### src/rtl/hopctrlwd_seq.sv
// Sequential hop-selection control-word generator with a bit-serial restoring divider.
// Define HOPCTRLWD_AFH_EN to build the afh_n remainder path (Fprime, err_p).
module hopctrlwd_seq #(
  parameter int unsigned CLKW = 28,
  parameter int unsigned NW   = 7
) (
  input  logic            clk_6M,
  input  logic            rst,
  input  logic            start_p,
  input  logic [3:0]      mode,
  input  logic [CLKW-1:0] CLK,
  input  logic [CLKW-1:0] CLKN,
  input  logic [CLKW-1:0] CLKE,
  input  logic [27:0]     BD_ADDR,
  input  logic            Atrain,
  input  logic            afh_mode,
  input  logic            pstxid,
  input  logic            psrxfhs,
  input  logic [4:0]      k_nudge,
  input  logic [4:0]      interlace_offset,
  input  logic [4:0]      counter_isFHS,
  input  logic [5:0]      counter_clkN1,
  input  logic [5:0]      counter_clkE1,
  input  logic            mpr_Y,
  input  logic [NW-1:0]   afh_n,
  output logic            busy,
  output logic            valid_p,
  output logic            err_p,
  output logic            ovr_p,
  output logic [4:0]      X,
  output logic            Y1,
  output logic [5:0]      Y2,
  output logic [4:0]      A,
  output logic [3:0]      B,
  output logic [4:0]      C,
  output logic [8:0]      D,
  output logic [6:0]      E,
  output logic [6:0]      F,
  output logic [NW-1:0]   Fprime
);

  localparam int unsigned DW   = CLKW - 3;
  localparam int unsigned CntW = $clog2(DW);

  localparam logic [3:0] ModePs    = 4'd0;
  localparam logic [3:0] ModeGips  = 4'd1;
  localparam logic [3:0] ModeIs    = 4'd2;
  localparam logic [3:0] ModeGiis  = 4'd3;
  localparam logic [3:0] ModePage  = 4'd4;
  localparam logic [3:0] ModeInq   = 4'd5;
  localparam logic [3:0] ModeMpr   = 4'd6;
  localparam logic [3:0] ModeSpr   = 4'd7;
  localparam logic [3:0] ModeIr    = 4'd8;
  localparam logic [3:0] ModeConns = 4'd9;

  typedef enum logic [1:0] {StIdle, StDiv, StOut} state_e;

  state_e state_q, state_d;
  logic   accept;

  // Snapshot of every input taken at acceptance
  logic [3:0]      mode_q;
  logic [CLKW-1:0] clk_q, clkn_q, clke_q;
  logic [27:0]     bd_q;
  logic            atrain_q, afh_mode_q, pstxid_q, psrxfhs_q, mpr_y_q;
  logic [4:0]      knudge_q, ioff_q, cis_q;
  logic [5:0]      cn1_q, ce1_q;

  logic [CntW-1:0] cnt_q;
  logic [DW-1:0]   dvd_q;
  logic [6:0]      r79_q;
  logic [7:0]      r79_sh, r79_nx;

  logic            valid_q, err_q, ovr_q;
  logic [4:0]      x_q, a_q, c_q;
  logic            y1_q;
  logic [3:0]      b_q;
  logic [8:0]      d_q;
  logic [6:0]      e_q, f_q;
  logic [NW-1:0]   fp_q;

  logic [4:0]      x_n, a_n, c_n;
  logic            y1_n;
  logic [8:0]      d_n;
  logic [6:0]      f_n;
  logic [NW-1:0]   fp_n;
  logic            err_n;

  always_comb begin
    state_d = state_q;
    accept  = 1'b0;
    unique case (state_q)
      StIdle: begin
        if (start_p) begin
          accept  = 1'b1;
          state_d = StDiv;
        end
      end
      StDiv:   if (cnt_q == CntW'(DW - 1)) state_d = StOut;
      StOut:   state_d = StIdle;
      default: state_d = StIdle;
    endcase
  end

  always_ff @(posedge clk_6M) begin
    if (rst) state_q <= StIdle;
    else     state_q <= state_d;
  end

  // Restoring step: shift in next dividend bit, subtract divisor when it fits
  assign r79_sh = {r79_q, dvd_q[DW-1]};
  assign r79_nx = (r79_sh >= 8'd79) ? (r79_sh - 8'd79) : r79_sh;

`ifdef HOPCTRLWD_AFH_EN
  logic [NW-1:0] afhn_q, raf_q;
  logic [NW:0]   raf_sh, raf_nx;

  assign raf_sh = {raf_q, dvd_q[DW-1]};
  assign raf_nx = (raf_sh >= {1'b0, afhn_q}) ? (raf_sh - {1'b0, afhn_q}) : raf_sh;
  assign err_n  = (afhn_q == '0);
  assign fp_n   = (mode_q == ModeConns && !err_n) ? raf_q : '0;

  always_ff @(posedge clk_6M) begin
    if (rst) begin
      afhn_q <= '0;
      raf_q  <= '0;
    end else if (accept) begin
      afhn_q <= afh_n;
      raf_q  <= '0;
    end else if (state_q == StDiv) begin
      raf_q  <= raf_nx[NW-1:0];
    end
  end

  logic unused_afh;
  assign unused_afh = raf_nx[NW];
`else
  assign err_n = 1'b0;
  assign fp_n  = '0;

  logic unused_afh;
  assign unused_afh = ^afh_n;
`endif

  always_ff @(posedge clk_6M) begin
    if (rst) begin
      mode_q     <= '0;
      clk_q      <= '0;
      clkn_q     <= '0;
      clke_q     <= '0;
      bd_q       <= '0;
      atrain_q   <= 1'b0;
      afh_mode_q <= 1'b0;
      pstxid_q   <= 1'b0;
      psrxfhs_q  <= 1'b0;
      mpr_y_q    <= 1'b0;
      knudge_q   <= '0;
      ioff_q     <= '0;
      cis_q      <= '0;
      cn1_q      <= '0;
      ce1_q      <= '0;
      cnt_q      <= '0;
      dvd_q      <= '0;
      r79_q      <= '0;
    end else if (accept) begin
      mode_q     <= mode;
      clk_q      <= CLK;
      clkn_q     <= CLKN;
      clke_q     <= CLKE;
      bd_q       <= BD_ADDR;
      atrain_q   <= Atrain;
      afh_mode_q <= afh_mode;
      pstxid_q   <= pstxid;
      psrxfhs_q  <= psrxfhs;
      mpr_y_q    <= mpr_Y;
      knudge_q   <= k_nudge;
      ioff_q     <= interlace_offset;
      cis_q      <= counter_isFHS;
      cn1_q      <= counter_clkN1;
      ce1_q      <= counter_clkE1;
      cnt_q      <= '0;
      dvd_q      <= {CLK[CLKW-1:7], 4'b0000};
      r79_q      <= '0;
    end else if (state_q == StDiv) begin
      cnt_q      <= cnt_q + CntW'(1);
      dvd_q      <= {dvd_q[DW-2:0], 1'b0};
      r79_q      <= r79_nx[6:0];
    end
  end

  // Zero-extended clocks so narrow CLKW builds still index bits up to 25
  logic [31:0] clk32, clkn32, clke32;
  assign clk32  = 32'(clk_q);
  assign clkn32 = 32'(clkn_q);
  assign clke32 = 32'(clke_q);

  function automatic logic [4:0] page_x(input logic [4:0] hi, input logic [3:0] lo,
                                        input logic atr, input logic [4:0] kn);
    logic [3:0] ph;
    ph = lo - hi[3:0];
    return hi + (atr ? 5'd24 : 5'd8) + kn + {1'b0, ph};
  endfunction

  logic [4:0] xir, pg_e, pg_n;
  assign xir  = clkn32[16:12] + cis_q;
  assign pg_e = page_x(clke32[16:12], {clke32[4:2], clke32[0]}, atrain_q, knudge_q);
  assign pg_n = page_x(clkn32[16:12], {clkn32[4:2], clkn32[0]}, atrain_q, knudge_q);

  always_comb begin
    x_n  = '0;
    y1_n = 1'b0;
    a_n  = '0;
    c_n  = '0;
    d_n  = '0;
    f_n  = '0;
    if (mode_q <= ModeConns) begin
      a_n = bd_q[27:23];
      c_n = {bd_q[8], bd_q[6], bd_q[4], bd_q[2], bd_q[0]};
      d_n = bd_q[18:10];
    end
    case (mode_q)
      ModePs:   x_n = clkn32[16:12];
      ModeGips: x_n = clkn32[16:12] + ioff_q;
      ModeIs:   x_n = xir;
      ModeGiis: x_n = xir + ioff_q;
      ModePage: begin
        x_n  = pg_e;
        y1_n = clke32[1];
      end
      ModeInq: begin
        x_n  = pg_n;
        y1_n = clkn32[1];
      end
      ModeMpr: begin
        x_n  = pg_e + ce1_q[5:1];
        y1_n = mpr_y_q;
      end
      ModeSpr: begin
        x_n  = clkn32[16:12] + cn1_q[5:1];
        y1_n = pstxid_q | (~psrxfhs_q & cn1_q[0]);
      end
      ModeIr: begin
        x_n  = xir;
        y1_n = 1'b1;
      end
      ModeConns: begin
        x_n  = clk32[6:2];
        y1_n = clk32[1] & ~afh_mode_q;
        a_n  = a_n ^ clk32[25:21];
        c_n  = c_n ^ clk32[20:16];
        d_n  = d_n ^ clk32[15:7];
        f_n  = r79_q;
      end
      default: ;
    endcase
  end

  always_ff @(posedge clk_6M) begin
    if (rst) begin
      valid_q <= 1'b0;
      err_q   <= 1'b0;
      ovr_q   <= 1'b0;
      x_q     <= '0;
      y1_q    <= 1'b0;
      a_q     <= '0;
      b_q     <= '0;
      c_q     <= '0;
      d_q     <= '0;
      e_q     <= '0;
      f_q     <= '0;
      fp_q    <= '0;
    end else begin
      valid_q <= (state_q == StOut);
      err_q   <= (state_q == StOut) && err_n;
      ovr_q   <= start_p && (state_q != StIdle);
      if (state_q == StOut) begin
        x_q  <= x_n;
        y1_q <= y1_n;
        a_q  <= a_n;
        b_q  <= bd_q[22:19];
        c_q  <= c_n;
        d_q  <= d_n;
        e_q  <= {bd_q[13], bd_q[11], bd_q[9], bd_q[7], bd_q[5], bd_q[3], bd_q[1]};
        f_q  <= f_n;
        fp_q <= fp_n;
      end
    end
  end

  assign busy    = (state_q != StIdle);
  assign valid_p = valid_q;
  assign err_p   = err_q;
  assign ovr_p   = ovr_q;
  assign X       = x_q;
  assign Y1      = y1_q;
  assign Y2      = {y1_q, 5'b00000};
  assign A       = a_q;
  assign B       = b_q;
  assign C       = c_q;
  assign D       = d_q;
  assign E       = e_q;
  assign F       = f_q;
  assign Fprime  = fp_q;

  logic unused_snap;
  assign unused_snap = ^{clk32, clkn32, clke32, ce1_q[0], r79_nx[7]};

endmodule

### config.mk
export PLATFORM = asap7
export DESIGN_NAME = hopctrlwd_seq
export DESIGN_NICKNAME = d
export VERILOG_FILES = /design/src/rtl/hopctrlwd_seq.sv
export SDC_FILE = /design/constraint.sdc
export NUM_CORES = 1
export LEC_CHECK = 0
export BUFFER_PORTS_ARGS = -buffer_cell BUFx3_ASAP7_75t_R
export CORE_ASPECT_RATIO = 0.8
export CORE_MARGIN = 1.2
export CORE_UTILIZATION = 45
export CORNER = TC
export DETAILED_ROUTE_END_ITERATION = 12
export PLACE_DENSITY = 0.7
export SYNTH_ARGS = -nofsm -noshare
export SYNTH_HDL_FRONTEND = slang
export SYNTH_SLANG_ARGS = --single-unit
### constraint.sdc
# times in ps, capacitances in fF
create_clock -name clk_6M -period 770 [get_ports clk_6M]
set_input_delay 38.5 -clock clk_6M [delete_from_list [all_inputs] [get_ports clk_6M]]
set_output_delay 38.5 -clock clk_6M [all_outputs]
set_load 1 [all_outputs]
# Yosys cells after proc, flatten, opt, wreduce, memory -nomap -nowiden
# Cells that the tools add are included.
totals:
  ff_bits: 204
  in_bits: 158
  output_inout_bits: 60
  wordCells: 94
op_classes:
  add_sub_neg: 15
  order_cmp: 2
  n_eq_ne: 14
  n_mux: 18
  n_bitwise: 8
  reduce_logical: 8
ops:
  columns: ["cell", "count"]
  rows:
  - ["$mux W25", 2]
  - ["$add A5 B5 Y5", 9]
  - ["$pmux W5 S9", 1]
  - ["$mux W5", 5]
  - ["$mux W9", 2]
  - ["$eq A4 B3 Y1 const B", 4]
  - ["$mux W7", 2]
  - ["$add A5 B4 Y5", 2]
  - ["$xor A5 B5 Y5", 2]
  - ["$xor A9 B9 Y9", 1]
  - ["$eq A4 B2 Y1 const B", 2]
  - ["$eq A4 B4 Y1 const B", 2]
  - ["$ge A8 B7 Y1 const B", 1]
  - ["$sub A4 B4 Y4", 2]
  - ["$sub A7 B7 Y7 const B", 1]
  - ["$pmux W1 S6", 1]
  - ["$add A5 B1 Y5 const B", 1]
  - ["$eq A5 B5 Y1 const B", 1]
  - ["$eq A4 B1 Y1 const B", 1]
  - ["$le A4 B4 Y1 const B", 1]
  - ["$logic_not A4 Y1", 1]
  - ["$mux W2", 2]
  - ["$ne A2 B2 Y1 const B", 2]
  - ["$pmux W2 S2", 1]
  - ["11 further kinds", 16]

# Depth between registers and ports, before layout
# Gate-level depths: netlist of the first run.
depth:
  ltp_word: 6
  mapped_depth: 17
  depth_no_buf: 17

# Worst setup path after synthesis of the first run
# No wires, ideal clock.
synth_path:
  path_type: "register to register"
  start: "register clke_q[0]"
  end: "register x_q[3] (netlist: X[3])"
  setup_ps: 20.3
  arrival_ps: 535.9
  required_time_ps: 749.7
  setup_slack_ps: 213.8
  stages_incl_launch_ff: 17
  path_buffers: 0
  period_less_slack_ps: 556.2
  path_cell_list: "DFFHQNx1 > AND2x2 > FAx1 > INVx1 > FAx1 > INVx1 > FAx1 > FAx1 > INVx1 > FAx1 > FAx1 > AND3x1 > OA211x2 > AOI21x1 > AND3x1 > OA211x2 > AOI211x1"
synth_between:
  elab_chain_len: 4
synth_lines:
  columns: ["item", "line", "rtl"]
  rows:
  - ["from (decl)", "63", "logic [CLKW-1:0] clk_q, clkn_q, clke_q;"]
  - ["from (signal assigned)", "150", "clke_q <= '0;"]
  - ["from (signal assigned)", "169", "clke_q <= CLKE;"]
  - ["$sub A4 B4 Y4 (*)", "200", "ph = lo - hi[3:0];"]
  - ["$add A5 B4 Y5 (*)", "201", "return hi + (atr ? 5'd24 : 5'd8) + kn + {1'b0, ph};"]
  - ["$add A5 B5 Y5", "235", "x_n = pg_e + ce1_q[5:1];"]
  - ["$pmux W5 S9 (*)", "221", "case (mode_q)"]
  - ["to (signal assigned)", "277", "x_q <= x_n;"]
  - ["to (decl)", "75", "logic [4:0] x_q, a_q, c_q;"]
# Every way passes the cells marked *; elsewhere a longest branch is shown, timed or not.
# A chain may end at the register's enable or synchronous reset.

# Final worst setup path of the first run
# Same ends and word-level chain as after synthesis.

==> results of run 1 <==
power by group:
group | leakage, nW | internal (mW) | total [mW] | switching, mW
Clock | 8.91 | 0.150 | 0.264 | 0.115
Combinational | 110 | 0.113 | 0.199 | 0.0859
Sequential | 42.1 | 0.310 | 0.327 | 0.0169
Total | 161 | 0.572 | 0.790 | 0.217
stage by stage:
stage | hold WS (ps) | area [sq um] | setup slack [ps]
3_3_place_gp | 58.94 | 152.8 | 195.1
6_report | 2.655 | 175.2 | 170.3
3_5_place_dp | 59.59 | 152.8 | 183.5
5_1_grt | 0.7274 | 175.2 | 141.1
2_1_floorplan | 51.32 | 141.6 | 213.8
4_1_cts | 0.8946 | 174.7 | 170.9
path summary, 6_finish.rpt:
kind | cells past startpoint | from | slack (ps) | end
worst max-delay path | 16 | clke_q[0]$_SDFFE_PP0P_ | 170 | X[3]$_SDFFE_PP0P_
worst min-delay path | 4 | CLK[23] | 3 | dvd_q[20]$_SDFFE_PP0P_
worst max register to register | 16 | clke_q[0]$_SDFFE_PP0P_ | 170 | X[3]$_SDFFE_PP0P_
worst min register to register | 1 | X[0]$_SDFFE_PP0P_ | 60 | X[0]$_SDFFE_PP0P_
area by class of cell:
type | instances | share of cell area, %
flip-flops and latches | 188 | 31.29
clock buffers | 24 | 3.013
inverters | 101 | 2.538
multi-input cells | 675 | 42.72
clock inverters | 7 | 0.5327
repair buffers | 384 | 17.64
well taps | 116 | 1.931
tie cells | 13 | 0.3246
critical path, cell delays in order, from the launching register on:
cell,delay (ps)
DFFHQNx1,66
AND2x2,32
FAx1,20
INVx1,18
FAx1,48
INVx1,20
FAx1,59
FAx1,65
INVx1,25
FAx1,39
FAx1,53
AND3x1,28
OA211x2,27
AOI21x1,9
AND3x1,18
OA211x2,35
AOI211x1,15
per-layer routing:
layer / vias to the layer above / share of wire, % / GRT usage, % / routed length [microns]
M7: - / 0 / 0 / 0
M6: 0 / 0 / 0 / 0
M5: 0 / 4.0 / 2.671 / 131
M4: 138 / 11 / 4.155 / 378
M3: 658 / 44 / 17.75 / 1451
M2: 5781 / 41 / 24.44 / 1353
M1: 4160 / - / - / -
timing repair:
item                      4_1_cts  5_1_grt
gates resized for setup         0        0
hold endpoints to repair      128        0
hold buffers                  216        0
setup buffers                   0        0
kinds of logic after synthesis:
logic type | count (synthesis) | share of synthesized area, %
AOI/OAI and AO/OA | 280 | 23.21
adders and majority gates | 23 | 3.173
xor gates and xnor gates | 63 | 7.183
DFF | 188 | 38.86
other | 1 | 0.03101
and+or+nand+nor | 309 | 19.48
buffers and inverters | 193 | 8.052
cell usage in the layout (no fill, tap or decap), types with 2 or more instances in the layout:
| master | count |
|---|---|
| AND3x1 | 33 |
| BUFx10 | 19 |
| OA21x2 | 41 |
| INVx1 | 99 |
| TIELOx1 | 13 |
| DFFHQNx1 | 188 |
| OR3x1 | 24 |
| XNOR2x1 | 2 |
| OAI22x1 | 3 |
| AND2x2 | 20 |
| OR2x2 | 55 |
| FAx1 | 20 |
| BUFx2 | 217 |
| OA22x2 | 5 |
| AO21x1 | 33 |
| XNOR2x2 | 53 |
| INVx6 | 2 |
| INVx2 | 2 |
| AOI221x1 | 2 |
| MAJx2 | 3 |
| XOR2x2 | 8 |
| OAI21x1 | 6 |
| NAND2x1 | 104 |
| AO221x1 | 22 |
| AO32x1 | 2 |
| BUFx24 | 4 |
| AOI21x1 | 25 |
| OR5x1 | 3 |
| OA211x2 | 133 |
| AND4x1 | 6 |
| AND5x1 | 3 |
| OR4x1 | 4 |
| INVx5 | 3 |
| AOI211x1 | 3 |
| NOR2x1 | 55 |
| BUFx3 | 166 |
| AO31x2 | 2 |
state kept, by name, summed over array words and instances, names as in the netlist, 6 cells and up:
register / flops
bd_q: 28
clk_q: 25
dvd_q: 21
clke_q: 10
clkn_q: 10
D: 9
E: 7
F: 7
r79_q: 7
cn1_q: 6
==> results.md, run 1 <==
- CTS buffer count: 17
- DRC violation count after routing: 0
- Drt wl/cell: 2.198 microns
- CTS tree: done
- Hold Path Class: primary input to flop
- Die height: roughly 18 microns
- P&R area growth vs syn: 24.19%
- CTS sink cnt: 188
- Synthesized instance count: roughly 1100
- Core box area: between 300 and 400 sq um
- Fin. Hold Viols: 0
- Worst path required time: about 840 ps
- Fin crit period: between 500 and 600 ps
- Synth unique cells: 39
- First-pass GRT wire length: about 5.1 mm
- Worst slew pin tran: ~260 ps
- Routed Antenna Nets: 0
- Skew-Pair Late Insertion Delay: approximately 87 ps
- Async S/R FF share, synth: 0%
- Worst endpoint data arrival time: 665 ps
- Max Slew Vio Count: 0
- Outcome: completed
- Antenna cells: 0
- Total GRT Usage: about a tenth
- Rel. slew slack: approximately 20%
- Multi-input gate area: roughly 75 sq um
- Nets: roughly 1600
- PortBufs: about 160
- Vias in the first global route: 10040
- Pre-antenna DRT Iters: 4
- Kind of critical path: flop to flop
- Grt ovf: 0
- Worst vdd ir: roughly 1.5 mV
- Placed cells: roughly 1300
- Synth cell count leaders: DFFHQNx1 (188), OA211x2 (133), NAND2x1 (104)
- Total power: slightly below 0.8 mW
- Initial DRC Count: roughly 280
- Register area: roughly 55 sq um
- Initial Util: 45.70%
- FMAX: ~1700 MHz
- Gpl congestion: 0.5736
- Vias: around 11000
- Util after Layout: between 50% and 60%
- Io pins: between 200 and 250
- Synthesis-stage register bit count: between 150 and 200
- Crit path max fanout: 5
- Register area share after synthesis: between 30% and 40%
- Ys flop type: DFFHQNx1
- Most frequent cell after synthesis: DFFHQNx1
- Ranking of synthesized cells by area: DFFHQNx1 (39%), OA211x2 (11%), NAND2x1 (6.4%), XNOR2x2 (6.0%), BUFx2 (4.4%)
- Layout filler cell count: between 1000 and 1500
- Share of layout cells above drive strength 1: between 50% and 60%
- Final cell count without fillers: around 1500
- Pwr/cell area: between 4000 and 5000 nW/um^2
- CTS H-tree lvls: 4
- Clk_skew: 6.566 ps
- Row cnt: a little under 60
- Final Cycle Share: 77.88%
- CTS root buf: BUFx4
- Setup tns final: 0 ps
- Clock slew seen by the registers of the worst setup and hold paths: 19 ps
- Die area: between 400 and 500 sq um
- Crit end category: flop
- Mapped cell area: 141.1 sq um
- Syn Area/Cell: about 0.13 sq um
- Leakage: ~160 nW
- Max Cap Viol: 0
- Ys Warns: 1
- Setup Viol. Count Final: 0
- Via density: roughly 7.1
- Leading area contributor after synthesis: DFFHQNx1
- CTS Buffer Depth: 2
- DP HPWL: 2.193 mm
- Final wirelength: between 3 and 4 mm
- RSZ-0062 raised after global routing: false
- Yosys top cell area share: 38.86%
- CP startpoint kind: flop
- Die W: about 22 microns
- Largest net degree at the start of global routing: between 150 and 200
Note: power is estimated with default switching activity, not from simulation.
==> run 2: changes to the inputs <==
--- a/config.mk
+++ b/config.mk
@@ -11,7 +11,7 @@
 export CORE_UTILIZATION = 45
 export CORNER = TC
 export DETAILED_ROUTE_END_ITERATION = 12
-export PLACE_DENSITY = 0.7
+export PLACE_DENSITY = 0.73
 export SYNTH_ARGS = -nofsm -noshare
 export SYNTH_HDL_FRONTEND = slang
 export SYNTH_SLANG_ARGS = --single-unit
==> constraint.sdc (replaced) <==
# times in ps, capacitances in fF
create_clock -name clk_6M -period 490 [get_ports clk_6M]
set_input_delay 24.5 -clock clk_6M [delete_from_list [all_inputs] [get_ports clk_6M]]
set_output_delay 24.5 -clock clk_6M [all_outputs]
set_load 1 [all_outputs]
==> run 2 against run 1 <==
The run now ends with setup timing unresolved; via count is 7.2% higher; fmax increased by 4.8%; routed wire length grew 5.9%; critical path type unchanged; critical endpoint unchanged.
==> results.md, run 2 (synthesis gave the netlist of run 1 again) <==
- Max reg flops: 28
- CP max stage cell: FAx1
- Final cell count without fillers: between 1500 and 2000
- Row cnt: 58
- Combinational Power Share: 27.9%
- CP dominant cell by count: FAx1
- Worst slew pin tran: 198.4 ps
- Share of layout cells above drive strength 1: 57.74%
- Worst vdd ir: 2.549 mV
- Register area: around 55 sq um
- CTS tree: done
- Final wirelength: between 3 and 4 mm
- Layout filler cell count: ~1400
- Routed Antenna Nets: 0
- Final hold slack: between 4 and 5 ps
- Io pins: 218
- Nets: roughly 1700
- Multi-input gate area: approximately 75 sq um
- Max Cap Viol: 0
- Vias: approximately 12000
- DRC violation count after routing: 0
- RSZ-0062 raised after global routing: true
- Max Slew Vio Count: 0
- Antenna cells: 0
- Crit path max fanout: 2
- Crit end category: flop
- Most common cell after layout, fill and taps aside: BUFx2
- Die height: approximately 18 microns
- Skew-Pair Late Insertion Delay: 89 ps
- Grt ovf: 0
- Initial Util: 45.70%
- Pwr/cell area: between 6000 and 7000 nW/um^2
- CP startpoint kind: flop
- CTS Buffer Depth: 2
- DP HPWL: 2.271 mm
- Pre-antenna DRT Iters: 4
- Drt wl/cell: about 2.1 microns
- Crit-path cells: INVx1 -> AND2x2 -> FAx1 -> INVx1 -> FAx1 -> INVx1 -> FAx1 -> FAx1 -> INVx1 -> FAx1 -> FAx1 -> AND3x1 -> OA211x2 -> AOI21x1 -> AND3x1 -> OA211x2 -> AOI211x1
- CTS H-tree lvls: 4
- Gpl congestion: between 0.5 and 0.6
- CTS sink cnt: roughly 190
- Final Cycle Share: 116.8%
- Clock slew seen by the registers of the worst setup and hold paths: 19 ps
- Clk_skew: ~7.7 ps
- Reg power frac: about two fifths
- Die area: around 400 sq um
- Fin crit period: 572.3 ps
- Via density: between 6 and 7
- Placed cells: 1291
- Core box area: between 300 and 400 sq um
- Final worst slack: -82.26 ps
- Initial DRC Count: 301
- CTS buffer count: 17
- Failing checks: setup timing
- Total GRT Usage: approximately a tenth
- First-pass GRT wire length: ~5.3 mm
- R2R setup slack: -82 ps
- P&R area growth vs syn: 32.23%
- FMAX: between 1500 and 2000 MHz
- Leakage: between 150 and 200 nW
- PortBufs: 159
- Outcome: complete, but fails checks
- Largest net degree at the start of global routing: 102
- Kind of critical path: flop to flop
- Regs by FF count: bd_q (28), clk_q (25), dvd_q (21)
- Worst endpoint data arrival time: 642 ps
- Most frequent cells in the layout: BUFx2 (337), BUFx3 (196), DFFHQNx1 (188), OA211x2 (133), NAND2x1 (104)
- Setup Viol. Count Final: 2
- Die W: between 20 and 25 microns
- Worst path required time: approximately 560 ps
- Hold Path Class: primary input to flop
- CTS root buf: BUFx4
- Fin. Hold Viols: 0
- Rel. slew slack: ~38%
- Clock power share: 32.3%
- Sw Ratio: 27.67%
- Switching power: roughly 0.35 mW
- Biggest register: bd_q
- Internal: ~0.93 mW
- Worst Path Buf+Inv: 4
- Max incr delay on CP: 66 ps
- CP delay by family, top: adder cells
- Vias in the first global route: between 10000 and 15000
[run 2: changes by cell type in the layout (fill, tap and decap cells not counted)]
cell | before | now
BUFx10 | 19 | 18
BUFx3 | 166 | 196
INVx5 | 3 | 2
INVx6 | 2 | 1
INVx3 | 1 | 2
BUFx4f | 1 | 2
CKINVDCx6p67 | 0 | 1
BUFx2 | 217 | 337
BUFx6f | 0 | 2
BUFx24 | 4 | 3
[run 2: stage by stage]
| stage | worst slack (ps) | area [sq um] | total power, mW | setup TNS [ps] | util [%] |
|---|---|---|---|---|---|
| final | -82.26 | 186.5 | 1.282 | -150.2 | 60.43 |
| after global routing | -110.3 | 186.5 | 1.314 | -222.2 | 60.43 |
| after CTS | -84.70 | 181.5 | 1.271 | -156.6 | 58.80 |
| after detailed placement | -80.89 | 155.6 | 0.8278 | -145.5 | 50.42 |
| after global placement | -66.15 | 155.6 | 0.8251 | -117.9 | 50.42 |
| after floorplan | -54.96 | 141.6 | 0.7694 | -99.65 | - |
[run 2: worst paths after layout]
check | from | end | cells past startpoint
worst max register to register | clke_q[12]$_SDFFE_PP0P_ | X[3]$_SDFFE_PP0P_ | 17
worst max-delay path | clke_q[12]$_SDFFE_PP0P_ | X[3]$_SDFFE_PP0P_ | 17
worst min-delay path | CLK[23] | dvd_q[20]$_SDFFE_PP0P_ | 5
worst min register to register | X[2]$_SDFFE_PP0P_ | X[2]$_SDFFE_PP0P_ | 1
[run 2: what timing repair did]
item | CTS | global route
endpoints found under the setup margin | 3 | 3
hold buffers | 267 | 68
pin swaps | 2 | 4
hold endpoints to repair | 130 | 34
resized for setup | 0 | 0
setup buffers | 0 | 1
[run 2: area by class of cell]
type	instances	share of cell area, %
Multi-Input combinational cell	675	40.12
Sequential cell	188	29.39
Timing Repair Buffer	534	22.55
Clock buffer	25	2.822
Inverter	101	2.384
Tap cell	116	1.813
Clock inverter	7	0.6097
Tie cell	13	0.3049
[run 2: power groups by stage]
stage	Clock [mW]	Sequential [mW]	Combinational, mW
finish	0.414	0.510	0.358
global route	0.430	0.511	0.374
CTS	0.417	0.510	0.344
detailed placement	0	0.526	0.302
global placement	0	0.526	0.299
floorplan	0	0.523	0.246
[run 2: per-layer routing]
metal	vias up	GRT usage, %	wire length, microns
M1	4461	-	-
M5	3	2.377	118
M7	-	0	0
M6	0	0	0
M3	795	19.25	1623
M4	131	3.818	430
M2	6116	24.66	1337
[run 2: worst min-delay path, stage by stage]
cell and delay (ps):
BUFx2 15, BUFx3 16, BUFx2 18, NAND2x1 20, AOI21x1 14
